File: config.mk
export PLATFORM = asap7
export DESIGN_NAME = allocate_flat
export DESIGN_NICKNAME = d
export VERILOG_FILES = /design/src/rtl/allocate_if.sv /design/src/rtl/allocate.sv /design/src/flat_wrapper.sv
export SDC_FILE = /design/constraint.sdc
export NUM_CORES = 1
export LEC_CHECK = 0
export BUFFER_PORTS_ARGS = -buffer_cell BUFx2_ASAP7_75t_R
export CORE_MARGIN = 1
export CORE_UTILIZATION = 45
export CORNER = BC
export CTS_BUF_LIST = BUFx4_ASAP7_75t_R BUFx8_ASAP7_75t_R
export DETAILED_ROUTE_END_ITERATION = 10
export PLACE_DENSITY = 0.69
export SETUP_SLACK_MARGIN = 5.0
export SKIP_CTS_REPAIR_TIMING = 1
export SLEW_MARGIN = 20
export SYNTH_ARGS = -nofsm -noshare
export SYNTH_HDL_FRONTEND = slang
export SYNTH_SLANG_ARGS = --single-unit
File: constraint.sdc
# times in ps, capacitances in fF
create_clock -name clk -period 240 [get_ports clk]
set_clock_uncertainty 20 [all_clocks]
set_input_delay 24 -clock clk [delete_from_list [all_inputs] [get_ports clk]]
set_output_delay 24 -clock clk [all_outputs]
set_load 0.5 [all_outputs]
File: src/rtl/allocate_if.sv
`default_nettype none
// ============================================================================
// Module      : allocate_if
// Description : Bundles the word-reader side (*_r), the allocator output side
//               (*_a), the packet arming pulse and the packet status flag into
//               one interface.
//               slave  : the allocator's view (reads *_r and sop_in, drives
//                        *_a and packet_in_progress).
//               master : the upstream/downstream view (opposite directions).
//               Signals:
//                 sop_in             start-of-packet pulse
//                 word_r             incoming packed data word
//                 new_word_r         word_r valid this cycle
//                 first_word_r       word_r is the first word of a packet
//                 last_word_r        word_r is the last word of a packet
//                 word_a             {carry, word_r}, left-justified window
//                 num_values_a       complete values held in word_a
//                 new_word_a         word_a/num_values_a updated this cycle
//                 first_word_a       first flag of the accepted word
//                 last_word_a        last flag of the accepted word
//                 packet_in_progress packet armed and not yet finished
// Revision    : 1.0 - initial release
// ============================================================================
interface allocate_if #(
   parameter int WORD_W = 32,
   parameter int OUT_W  = 38
);
   logic              sop_in;
   logic [WORD_W-1:0] word_r;
   logic              new_word_r;
   logic              first_word_r;
   logic              last_word_r;
   logic [OUT_W-1:0]  word_a;
   logic [5:0]        num_values_a;
   logic              new_word_a;
   logic              first_word_a;
   logic              last_word_a;
   logic              packet_in_progress;

   modport slave (
      input  sop_in, word_r, new_word_r, first_word_r, last_word_r,
      output word_a, num_values_a, new_word_a, first_word_a, last_word_a,
             packet_in_progress
   );

   modport master (
      output sop_in, word_r, new_word_r, first_word_r, last_word_r,
      input  word_a, num_values_a, new_word_a, first_word_a, last_word_a,
             packet_in_progress
   );
endinterface
`default_nettype wire

File: src/rtl/allocate.sv
`default_nettype none
// ============================================================================
// Module      : allocate
// Description : Bit-allocation stage of the serializer datapath. Each accepted
//               32-bit word is prefixed with the 0..6 bits left over from the
//               previous word and presented as a left-justified 38-bit window,
//               together with the number of complete 7-bit values it holds.
//               Ports:
//                 clk  - system clock, rising edge
//                 rst  - synchronous active-high reset
//                 bus  - allocate_if.slave: *_r inputs, sop_in, *_a outputs,
//                        packet_in_progress
// Revision    : 1.0 - initial release
// ============================================================================
module allocate #(
   parameter int WORD_W  = 32,
   parameter int VAL_W   = 7,
   parameter int CARRY_W = VAL_W - 1,
   parameter int OUT_W   = WORD_W + CARRY_W
) (
   input  wire logic   clk,
   input  wire logic   rst,
   allocate_if.slave   bus
);

   // Width of the carry count and of the running bit total.
   localparam int c_cnt_w = $clog2(VAL_W);
   localparam int c_tot_w = $clog2(OUT_W + 1);

   localparam logic [c_cnt_w-1:0] c_carry_max = c_cnt_w'(CARRY_W);
   localparam logic [c_tot_w-1:0] c_word_bits = c_tot_w'(WORD_W);
   localparam logic [c_tot_w-1:0] c_val_bits  = c_tot_w'(VAL_W);

   logic [OUT_W-1:0]   word_a_q,       word_a_d;
   logic [5:0]         num_values_q,   num_values_d;
   logic               new_word_q,     new_word_d;
   logic               first_word_q,   first_word_d;
   logic               last_word_q,    last_word_d;
   logic               pip_q,          pip_d;
   logic [c_cnt_w-1:0] c_q,            c_d;
   logic [CARRY_W-1:0] carry_q,        carry_d;

   logic               accept;
   logic [c_cnt_w-1:0] c_eff;
   logic [c_cnt_w-1:0] c_new;
   logic [c_tot_w-1:0] total;
   logic [c_tot_w-1:0] nvals;
   logic [OUT_W-1:0]   window;
   logic [CARRY_W-1:0] carry_mask;

   always_comb begin
      accept = bus.new_word_r & pip_q;

      // A first word starts a fresh bit stream; any stale carry is dropped.
      c_eff = bus.first_word_r ? '0 : c_q;
      total = c_tot_w'(c_eff) + c_word_bits;
      nvals = total / c_val_bits;
      c_new = c_cnt_w'(total - nvals * c_val_bits);

      // Carry bits are kept right-aligned; shifting the concatenation left by
      // the unused carry positions pushes the stale upper carry bits out and
      // leaves the window left-justified with zero fill at the bottom.
      window = {carry_q, bus.word_r} << (c_carry_max - c_eff);

      // Keep only the c_new least-significant bits of the word as carry.
      carry_mask = {CARRY_W{1'b1}} >> (c_carry_max - c_new);

      word_a_d     = word_a_q;
      num_values_d = num_values_q;
      new_word_d   = 1'b0;
      first_word_d = 1'b0;
      last_word_d  = 1'b0;
      pip_d        = pip_q;
      c_d          = c_q;
      carry_d      = carry_q;

      if (accept) begin
         word_a_d     = window;
         num_values_d = 6'(nvals);
         new_word_d   = 1'b1;
         first_word_d = bus.first_word_r;
         last_word_d  = bus.last_word_r;
         if (bus.last_word_r) begin
            // Leftover bits of the last word are padding.
            c_d     = '0;
            carry_d = '0;
            pip_d   = 1'b0;
         end else begin
            c_d     = c_new;
            carry_d = bus.word_r[CARRY_W-1:0] & carry_mask;
         end
      end else if (!pip_q && bus.sop_in) begin
         pip_d = 1'b1;
      end
   end

   always_ff @(posedge clk) begin
      if (rst) begin
         word_a_q     <= '0;
         num_values_q <= '0;
         new_word_q   <= 1'b0;
         first_word_q <= 1'b0;
         last_word_q  <= 1'b0;
         pip_q        <= 1'b0;
         c_q          <= '0;
         carry_q      <= '0;
      end else begin
         word_a_q     <= word_a_d;
         num_values_q <= num_values_d;
         new_word_q   <= new_word_d;
         first_word_q <= first_word_d;
         last_word_q  <= last_word_d;
         pip_q        <= pip_d;
         c_q          <= c_d;
         carry_q      <= carry_d;
      end
   end

   assign bus.word_a             = word_a_q;
   assign bus.num_values_a       = num_values_q;
   assign bus.new_word_a         = new_word_q;
   assign bus.first_word_a       = first_word_q;
   assign bus.last_word_a        = last_word_q;
   assign bus.packet_in_progress = pip_q;

endmodule
`default_nettype wire

File: src/flat_wrapper.sv
// flat-port wrapper written by rule: the top's interface ports become plain ports
module allocate_flat 
#(
   parameter int WORD_W  = 32,
   parameter int VAL_W   = 7,
   parameter int CARRY_W = VAL_W - 1,
   parameter int OUT_W   = WORD_W + CARRY_W
)
  (clk, rst, bus_sop_in, bus_word_r, bus_new_word_r, bus_first_word_r, bus_last_word_r, bus_word_a, bus_num_values_a, bus_new_word_a, bus_first_word_a, bus_last_word_a, bus_packet_in_progress);
  allocate_if #(.WORD_W(WORD_W), .OUT_W(OUT_W)) bus_i ();
  input  wire logic clk;
  input  wire logic rst;
  input wire logic [$bits(bus_i.sop_in)-1:0] bus_sop_in;
  input wire logic [$bits(bus_i.word_r)-1:0] bus_word_r;
  input wire logic [$bits(bus_i.new_word_r)-1:0] bus_new_word_r;
  input wire logic [$bits(bus_i.first_word_r)-1:0] bus_first_word_r;
  input wire logic [$bits(bus_i.last_word_r)-1:0] bus_last_word_r;
  output wire logic [$bits(bus_i.word_a)-1:0] bus_word_a;
  output wire logic [$bits(bus_i.num_values_a)-1:0] bus_num_values_a;
  output wire logic [$bits(bus_i.new_word_a)-1:0] bus_new_word_a;
  output wire logic [$bits(bus_i.first_word_a)-1:0] bus_first_word_a;
  output wire logic [$bits(bus_i.last_word_a)-1:0] bus_last_word_a;
  output wire logic [$bits(bus_i.packet_in_progress)-1:0] bus_packet_in_progress;
  assign bus_i.sop_in = bus_sop_in;
  assign bus_i.word_r = bus_word_r;
  assign bus_i.new_word_r = bus_new_word_r;
  assign bus_i.first_word_r = bus_first_word_r;
  assign bus_i.last_word_r = bus_last_word_r;
  assign bus_word_a = bus_i.word_a;
  assign bus_num_values_a = bus_i.num_values_a;
  assign bus_new_word_a = bus_i.new_word_a;
  assign bus_first_word_a = bus_i.first_word_a;
  assign bus_last_word_a = bus_i.last_word_a;
  assign bus_packet_in_progress = bus_i.packet_in_progress;
  allocate #(.WORD_W(WORD_W), .VAL_W(VAL_W), .CARRY_W(CARRY_W), .OUT_W(OUT_W)) u_core (.clk(clk), .rst(rst), .bus(bus_i));
endmodule
==> flow_metrics.tcl, run 1 <==
set metrics [dict create \
    ant_nets 0 \
    endpoint_kind "flop" \
    cap_violations 0 \
    grt_pass1_vias 4293 \
    final_util_pct 54.4 \
    grt_use_total_pct 9.79 \
    rsz0062_at_grt "true" \
    critical_path.startpoint_type "flop" \
    grt_pass1_wl_um 2140 \
    drive_above_1_share_pct 47.7 \
    drc 0 \
    root_buffer "BUFx4" \
    dr_wl_m4_um 165 \
    power.switching_mw 0.213 \
    crit_chain "BUFx3 -> OA21x2 -> OR3x1 -> BUFx6f -> NAND2x1 -> OA222x2 -> AND2x4" \
    critical_path.max_fanout 7 \
    cts_buffers 5 \
    finalSetupViolCount 0 \
    routed_wirelength_um 1410 \
    wl_m3_um 655 \
    wl_m2_um 546 \
    drt_iter0_markers 239 \
    ys_types 38 \
    antenna_cells 0 \
    mostFrequentLayoutCells "BUFx2, OA21x2, INVx1, DFFHQNx1, AO21x1" \
    via_per_inst 7.71 \
    wl_per_cell_um 2.20 \
    worst_pin_slew_ps 105 \
    clkPwrFrac_pct 24.3 \
    swShare_pct 29.4 \
    worst_ep_arrival_time_ps 248 \
    die-area_sq_um 171 \
    slew_violations 0 \
    p_int_mw 0.511 \
    fin_nets 597 \
    grt_overflow_total 0 \
    hpwl_um 1090 \
    die_w_um 13.1 \
    p_per_area_mw_per_mm2 11200 \
    grt_max_degree 52 \
    whs_ps 2.23 \
    max_slew_margin_pct 67.2 \
    power_frac_seq_pct 49.6 \
    core_area_sq_um 119 \
    crit_type "flop to flop" \
    cts_buffer_depth 2 \
    area_delta_synth_final_pct 17.0 \
    finalSetupTns_ps 0 \
    slowest_stage "DFFHQNx1" \
    rows 40 \
    num_vias 4937 \
    die_h_um 13.1 \
    synth_cells 469 \
    seq_area_frac_synth_pct 27.9 \
    max_stage_delay_ps 47 \
    finalHoldViolCount 0 \
    clock_latency_ps 45 \
    final.fill_count 696 \
    finalCritPeriodShare_pct 95.9 \
    status "finished, final reports clean" \
    regArea_sq_um 15.5 \
    fin_crit_ps 230 \
    max-vdd-ir-drop_mv 5.14 \
    leakagePower_nw 41.7 \
    clk_pin_slew_worst_paths_ps 24 \
    cts_tree "done" \
    fmax_mhz 4350 \
    start_util_pct 46.5 \
    pwr-share-comb_pct 26.2 \
    port-buffer-count 81 \
    io_pins 86 \
    multiInputGateArea_sq_um 33.3 \
    dr.pass1.iters 4 \
    layout_commonest_cell "BUFx2" \
    cp_data_required_time_ps 258 \
    place_congestion 0.583 \
    ys_ff_latch 53 \
    cts-htree-levels 2 \
    yosys_warnings 1 \
    synth_area_per_cell_sq_um 0.118 \
    hold_path.class "input pin to flop" \
    clock_sinks 53 \
    netlist_area_sq_um 55.3 \
]
## per-layer routing
metal	up-vias	share of wire [%]	track usage, %
M6	0	0	0
M3	386	47	18.6
M1	1877	-	-
M4	51	12	2.30
M2	2623	39	24.7
M5	0	2.9	2.23
M7	-	0	0
## metrics by stage
| stage | setup WS [ps] | total power [mW] | instances | area (sq um) |
|---|---|---|---|---|
| 2_1_floorplan | 17.4 | 0.506 | 472 | 55.5 |
| 3_3_place_gp | 9.88 | 0.553 | 612 | 62.4 |
| 3_5_place_dp | 7.05 | 0.555 | 612 | 62.4 |
| 4_1_cts | 9.73 | 0.719 | 620 | 63.2 |
| 5_1_grt | 5.27 | 0.743 | 640 | 64.8 |
| 6_report | 9.91 | 0.724 | 640 | 64.8 |
## final timing paths
path                                    from                          to  slack [ps]  depth (start not counted)
setup reg to reg               u_core.c_q[0]       u_core.bus.word_a[17]          10                          7
hold / removal                 bus_word_r[9]       u_core.bus.word_a[15]           2                          4
setup / recovery               u_core.c_q[0]       u_core.bus.word_a[17]          10                          7
hold reg to reg   u_core.bus.num_values_a[0]  u_core.bus.num_values_a[0]          21                          1
## final cells by class
| class | instances | area share, % |
|---|---|---|
| Multi-Input combinational cell | 312 | 51.3 |
| Sequential cell | 53 | 23.9 |
| Timing Repair Buffer | 128 | 16.0 |
| Inverter | 55 | 3.78 |
| Tap cell | 80 | 3.60 |
| Clock buffer | 5 | 0.788 |
| Clock inverter | 3 | 0.405 |
| Tie cell | 4 | 0.270 |
## logic make-up after synthesis
group,count (synthesis),share of synthesized area (%)
DFF,53,27.9
buffers and inverters,103,12.0
other,1,0.0790
xor gates and xnor gates,2,0.580
and+or+nand+nor,111,18.9
AOI/OAI and AO/OA,199,40.5
## power by group through the flow
stage | logic [mW] | registers (mW) | clock network [mW]
3_5_place_dp | 0.182 | 0.373 | 0
4_1_cts | 0.182 | 0.359 | 0.177
5_1_grt | 0.198 | 0.360 | 0.186
2_1_floorplan | 0.134 | 0.372 | 0
3_3_place_gp | 0.181 | 0.373 | 0
6_report | 0.190 | 0.359 | 0.176
## sequential cells by signal, summed over array words and instances (netlist names)
register                       cells
u_core.bus.new_word_a              1
u_core.bus.num_values_a            2
u_core.bus.word_a                 38
u_core.bus.packet_in_progress      1
u_core.carry_q                     6
u_core.bus.first_word_a            1
u_core.bus.last_word_a             1
u_core.c_q                         3
## cell usage after synthesis, drive strengths merged
master | count | area share (%)
INV | 55 | 4.4
OA22 | 2 | 0.53
AOI22 | 1 | 0.26
OR3 | 16 | 2.5
TIELO | 1 | 0.079
AO32 | 19 | 4.0
XOR2 | 1 | 0.29
AO221 | 27 | 7.1
AOI211 | 6 | 1.9
AND5 | 1 | 0.21
AO222 | 2 | 0.63
NOR3 | 4 | 1.2
DFFHQN | 53 | 28
OR2 | 10 | 1.6
OA211 | 11 | 2.3
AO21 | 50 | 7.9
AND4 | 5 | 0.92
XNOR2 | 1 | 0.29
BUF | 48 | 7.6
AOI221 | 1 | 0.37
OR4 | 3 | 0.55
AND2 | 25 | 4.3
OA21 | 71 | 13
AOI21 | 4 | 0.84
NAND2 | 7 | 1.2
AO211 | 1 | 0.42
NOR2 | 9 | 1.5
OA222 | 3 | 0.95
AND3 | 31 | 4.9
OAI21 | 1 | 0.21
## critical path, delay by kind of cell, from the launching register on
kind | cells | cell delay [ps]
buf+inv | 2 | 40
simple gates | 3 | 64
flops | 1 | 47
compound gates | 2 | 50
(Power assumes the default switching activity.)
==> run 2: changes to the inputs <==
ABC_AREA = 1   (was default)
PLACE_DENSITY = 0.68   (was 0.69)
==> run 2 against run 1 <==
The run now ends with negative hold slack unresolved; total power increased by 1.4%; design area up 14%; synthesized cell count rose by 22%; area after synthesis rose by 16%; register-to-register slack better by 5 ps; largest power group unchanged.
==> flow_metrics.tcl, run 2 <==
set metrics [dict create \
    clk_pin_slew_worst_paths_ps 23 \
    netlist_area_sq_um 64.4 \
    whs_ps -0.194 \
    synth.area.top_cells "DFFHQNx1, AOI21x1, OAI21x1, NAND2x1, NAND2x2" \
    cp_data_required_time_ps 253 \
    endpoint_kind "flop" \
    via_per_inst 6.36 \
    p_per_area_mw_per_mm2 9950 \
    wl_m2_um 517 \
    die_w_um 14.0 \
    finalSetupViolCount 0 \
    wl_per_cell_um 1.74 \
    grt_use_total_pct 8.48 \
    ys_ff_latch 53 \
    synth_top_cells_by_count "NAND2x1, INVx1, AOI21x1" \
    cap_violations 0 \
    failed_checks "negative hold slack" \
    seq_area_frac_synth_pct 24.0 \
    place_congestion 0.544 \
    area_delta_synth_final_pct 14.6 \
    largest_register_ffs 38 \
    fin_crit_ps 226 \
    slew_violations 0 \
    start_util_pct 45.4 \
    routed_wirelength_um 1310 \
    max-vdd-ir-drop_mv 2.45 \
    critical_path.startpoint_type "flop" \
    drive_above_1_share_pct 27.8 \
    dr_wl_m4_um 99 \
    grt_pass1_wl_um 2170 \
    netlist.top_cell.by_area "DFFHQNx1" \
    dr.pass1.iters 2 \
    max_slew_margin_pct 41.7 \
    synth_cells 573 \
    ys_types 23 \
    synth_async_sr_flop_share_pct 0 \
    finalSetupTns_ps 0 \
    mostFrequentLayoutCells "BUFx2, NAND2x1, INVx1" \
    grt_pass1_vias 4677 \
    r2r_cells 7 \
    yosysMostFrequentCell "NAND2x1" \
    worst_ep_arrival_time_ps 238 \
    core_area_sq_um 142 \
    num_vias 4810 \
    fin_nets 705 \
    status "finished with violations" \
    critical_path.max_fanout 21 \
    die_h_um 14.0 \
    io_pins 86 \
    finalHoldViolCount 1 \
    cts_tree "done" \
    ant_nets 0 \
    cts_buffers 5 \
    rsz0062_at_grt "false" \
    whs_path_depth 7 \
    crit_type "flop to flop" \
    cts_buffer_depth 2 \
    worst_pin_slew_ps 187 \
    hpwl_um 996 \
    synth_ff_type "DFFHQNx1" \
    root_buffer "BUFx4" \
    cts-htree-levels 2 \
    antenna_cells 0 \
    rows 44 \
    drt_iter0_markers 121 \
    port-buffer-count 81 \
    layout_commonest_cell "BUFx2" \
    synth_top_cell_area_share_pct 24.0 \
    grt_overflow_total 0 \
    finalCritPeriodShare_pct 94.0 \
    yosys_warnings 1 \
    wl_m3_um 657 \
    clock_latency_ps 46 \
    grt_max_degree 45 \
    final.fill_count 838 \
    leakagePower_nw 46.8 \
    die-area_sq_um 195 \
    drc 0 \
    fmax_mhz 4430 \
    final_util_pct 52.1 \
    synth_area_per_cell_sq_um 0.112 \
    hold_path.class "input pin to flop" \
    clock_sinks 53 \
]
run 2: through the flow:
step | cell area (sq um) | setup slack, ps | cells | hold slack, ps | total power, mW
4_1_cts | 72.0 | 13.6 | 731 | -32.5 | 0.730
6_report | 73.8 | 14.5 | 756 | -0.194 | 0.734
5_1_grt | 73.8 | 9.58 | 756 | 1.15 | 0.757
3_3_place_gp | 71.1 | 19.5 | 723 | 17.7 | 0.547
3_5_place_dp | 71.1 | 15.0 | 723 | 17.8 | 0.548
2_1_floorplan | 64.5 | 30.4 | 576 | 4.01 | 0.507
run 2: final timing paths:
kind	startpoint	slack (ps)	endpoint
max	u_core.c_q[1]	14	u_core.bus.word_a[31]
min	bus_word_r[27]	-0.2	u_core.bus.word_a[29]
max reg2reg	u_core.c_q[1]	14	u_core.bus.word_a[31]
min reg2reg	u_core.bus.num_values_a[2]	26	u_core.bus.num_values_a[2]
run 2: logic make-up (layout without fill, tap and decap cells):
| kind of cell | count (synthesis) | after routing | share of synthesized area [%] |
|---|---|---|---|
| simple gates | 198 | 198 | 30.1 |
| compound gates | 187 | 187 | 33.0 |
| buf+inv | 134 | 226 | 12.8 |
| flops | 53 | 53 | 24.0 |
| other cells | 1 | 4 | 0.0679 |
run 2: report_power, final:
| group | switching, mW | leakage [nW] | internal [mW] | total [mW] |
|---|---|---|---|---|
| registers | 0.00846 | 8.74 | 0.348 | 0.356 |
| clock network | 0.111 | 0.658 | 0.0813 | 0.193 |
| logic | 0.113 | 37.4 | 0.0727 | 0.185 |
run 2: final cells by class:
| cell class | instances | area [sq um] | area share (%) |
|---|---|---|---|
| multi-input combinational | 385 | 40.6 | 55.1 |
| tie | 4 | 0.175 | 0.237 |
| sequential | 53 | 15.5 | 21.0 |
| clock inverter | 1 | 0.0729 | 0.0988 |
| clock buffer | 7 | 0.787 | 1.07 |
| tap | 88 | 2.57 | 3.48 |
| inverter | 91 | 3.99 | 5.41 |
| timing repair buffer | 127 | 10.1 | 13.7 |
run 2: critical path: stages, from the launching register on:
cell and delay [ps]:
DFFHQNx1 57, NOR3x1 29, NOR2x1 15, BUFx3 33
NAND2x1 18, NAND2x2 13, AOI21x1 9, AOI21x1 10
run 2: per-layer routing:
metal | global-route usage [%] | share of wire, %
M7 | 0 | 0
M2 | 19.7 | 39
M3 | 17.0 | 50
M6 | 0 | 0
M4 | 2.27 | 7.5
M5 | 2.13 | 3.0
==> run 3: changes to the inputs <==
clock period = 239 ps   (was 240 ps; I/O delays follow)
==> run 3 against run 2 <==
The run now ends clean; clock power decreased by 11%; combinational power about the same; sequential power about the same; highest routed layer unchanged; critical path depth increased by 1; largest power group unchanged; hold slack improved by 0.97 ps; clock-buffer cell count shrank 2.
==> flow_metrics.tcl, run 3 (synthesis results as in run 2) <==
set metrics [dict create \
    fmax_mhz 4410 \
    wl_m2_um 516 \
    p_per_area_mw_per_mm2 9710 \
    die_w_um 14.0 \
    port-buffer-count 81 \
    critical_path.max_fanout 20 \
    worst_pin_slew_ps 161 \
    die-area_sq_um 195 \
    finalSetupViolCount 0 \
    mostFrequentLayoutCells "BUFx2, NAND2x1, INVx1" \
    drc 0 \
    wl_per_cell_um 1.70 \
    place_congestion 0.531 \
    hold_path.class "input pin to flop" \
    status "finished, final reports clean" \
    antenna_cells 0 \
    startpoint "u_core.c_q[0]" \
    r2r_cells 8 \
    die_h_um 14.0 \
    endpoint_kind "flop" \
    clock_latency_ps 46 \
    cap_violations 0 \
    wl_m3_um 628 \
    core_area_sq_um 142 \
    start_util_pct 45.4 \
    crit_type "flop to flop" \
    cts_buffers 5 \
    slew_violations 0 \
    dr_wl_m4_um 98 \
    drive_above_1_share_pct 27.8 \
    routed_wirelength_um 1290 \
    finalCritPeriodShare_pct 95.0 \
    crit_end "u_core.bus.word_a[21]" \
    critical_path.startpoint_type "flop" \
    fin_crit_ps 227 \
    area_delta_synth_final_pct 14.4 \
    grt_max_degree 45 \
    clock_sinks 53 \
    grt_overflow_total 0 \
    cts_tree "done" \
    worst_ep_arrival_time_ps 241 \
    final.fill_count 845 \
    via_per_inst 6.33 \
    largest_register_ffs 38 \
    max-vdd-ir-drop_mv 3.01 \
    rr_endpoint "u_core.bus.word_a[21]" \
    dr.pass1.iters 4 \
    r2r_start "u_core.c_q[0]" \
    grt_use_total_pct 8.11 \
    whs_path_depth 7 \
    root_buffer "BUFx4" \
    cp_data_required_time_ps 253 \
    leakagePower_nw 46.7 \
    io_pins 86 \
    clk_pin_slew_worst_paths_ps 22 \
    finalSetupTns_ps 0 \
    max_slew_margin_pct 49.7 \
    fin_nets 706 \
    ant_nets 0 \
    r2r_setup_slack_ps 12 \
    hpwl_um 997 \
    grt_pass1_vias 4511 \
    cts_buffer_depth 2 \
    grt_pass1_wl_um 2080 \
    drt_iter0_markers 79 \
    whs_ps 0.776 \
    finalHoldViolCount 0 \
    layout_commonest_cell "BUFx2" \
    num_vias 4790 \
    top_layer_used "M5" \
    rows 44 \
    rsz0062_at_grt "false" \
    cts-htree-levels 2 \
]
[run 3: changes by cell type in the layout (fill, tap and decap cells not counted)]
cell      previous run  this run
BUFx3               12        14
BUFx8                1         0
INVx3                1         2
INVx2                1         2
BUFx6f               9         8
BUFx4                6         5
DFFHQNx1            52        53
DFFHQNx2             1         0
[run 3: power breakdown]
group | internal, mW | switching [mW] | leakage (nW)
registers | 0.349 | 0.00840 | 8.70
logic | 0.0728 | 0.113 | 37.4
clock network | 0.0568 | 0.115 | 0.511
total | 0.479 | 0.236 | 46.7
[run 3: worst min path at each step]
stage	endpoint	slack, ps	start
after floorplan	u_core.bus.last_word_a	4	bus_last_word_r
after global placement	u_core.bus.last_word_a	18	bus_last_word_r
after detailed placement	u_core.bus.last_word_a	18	bus_last_word_r
after CTS	u_core.bus.last_word_a	-33	bus_last_word_r
after global routing	u_core.bus.word_a[30]	1	bus_word_r[28]
final	u_core.bus.word_a[26]	0.8	bus_word_r[20]
[run 3: layer usage]
layer / up-vias / track usage (%)
M7: - / 0
M6: 0 / 0
M5: 0 / 2.26
M4: 53 / 1.90
M3: 207 / 16.0
M2: 2558 / 19.2
M1: 1972 / -
[run 3: final cells by class]
type	count	area, sq um	area share, %
clock buffers	5	0.510	0.693
clock inverters	3	0.204	0.277
inverters	91	3.99	5.42
multi-input cells	385	40.6	55.2
flip-flops and latches	53	15.5	21.0
well taps	88	2.57	3.48
tie cells	4	0.175	0.237
repair buffers	128	10.1	13.7
[run 3: worst max-delay path: stages, from the launching register on]
cell	delay, ps
DFFHQNx1	42
BUFx3	23
NOR2x2	12
NAND2x1	15
NAND2x1	12
AOI21x1	23
BUFx6f	24
OAI21x1	17
AOI21x1	10
[run 3: per-stage QoR]
| stage | setup slack (ps) | power [mW] | instances | instance area [sq um] | utilization (%) |
|---|---|---|---|---|---|
| after floorplan | 29.4 | 0.509 | 576 | 64.5 | - |
| after global routing | 10.2 | 0.738 | 757 | 73.7 | 52.0 |
| after detailed placement | 21.4 | 0.550 | 724 | 71.1 | 50.2 |
| after global placement | 24.2 | 0.549 | 724 | 71.1 | 50.2 |
| after CTS | 20.6 | 0.711 | 732 | 71.9 | 50.7 |
| final | 12.0 | 0.715 | 757 | 73.7 | 52.0 |
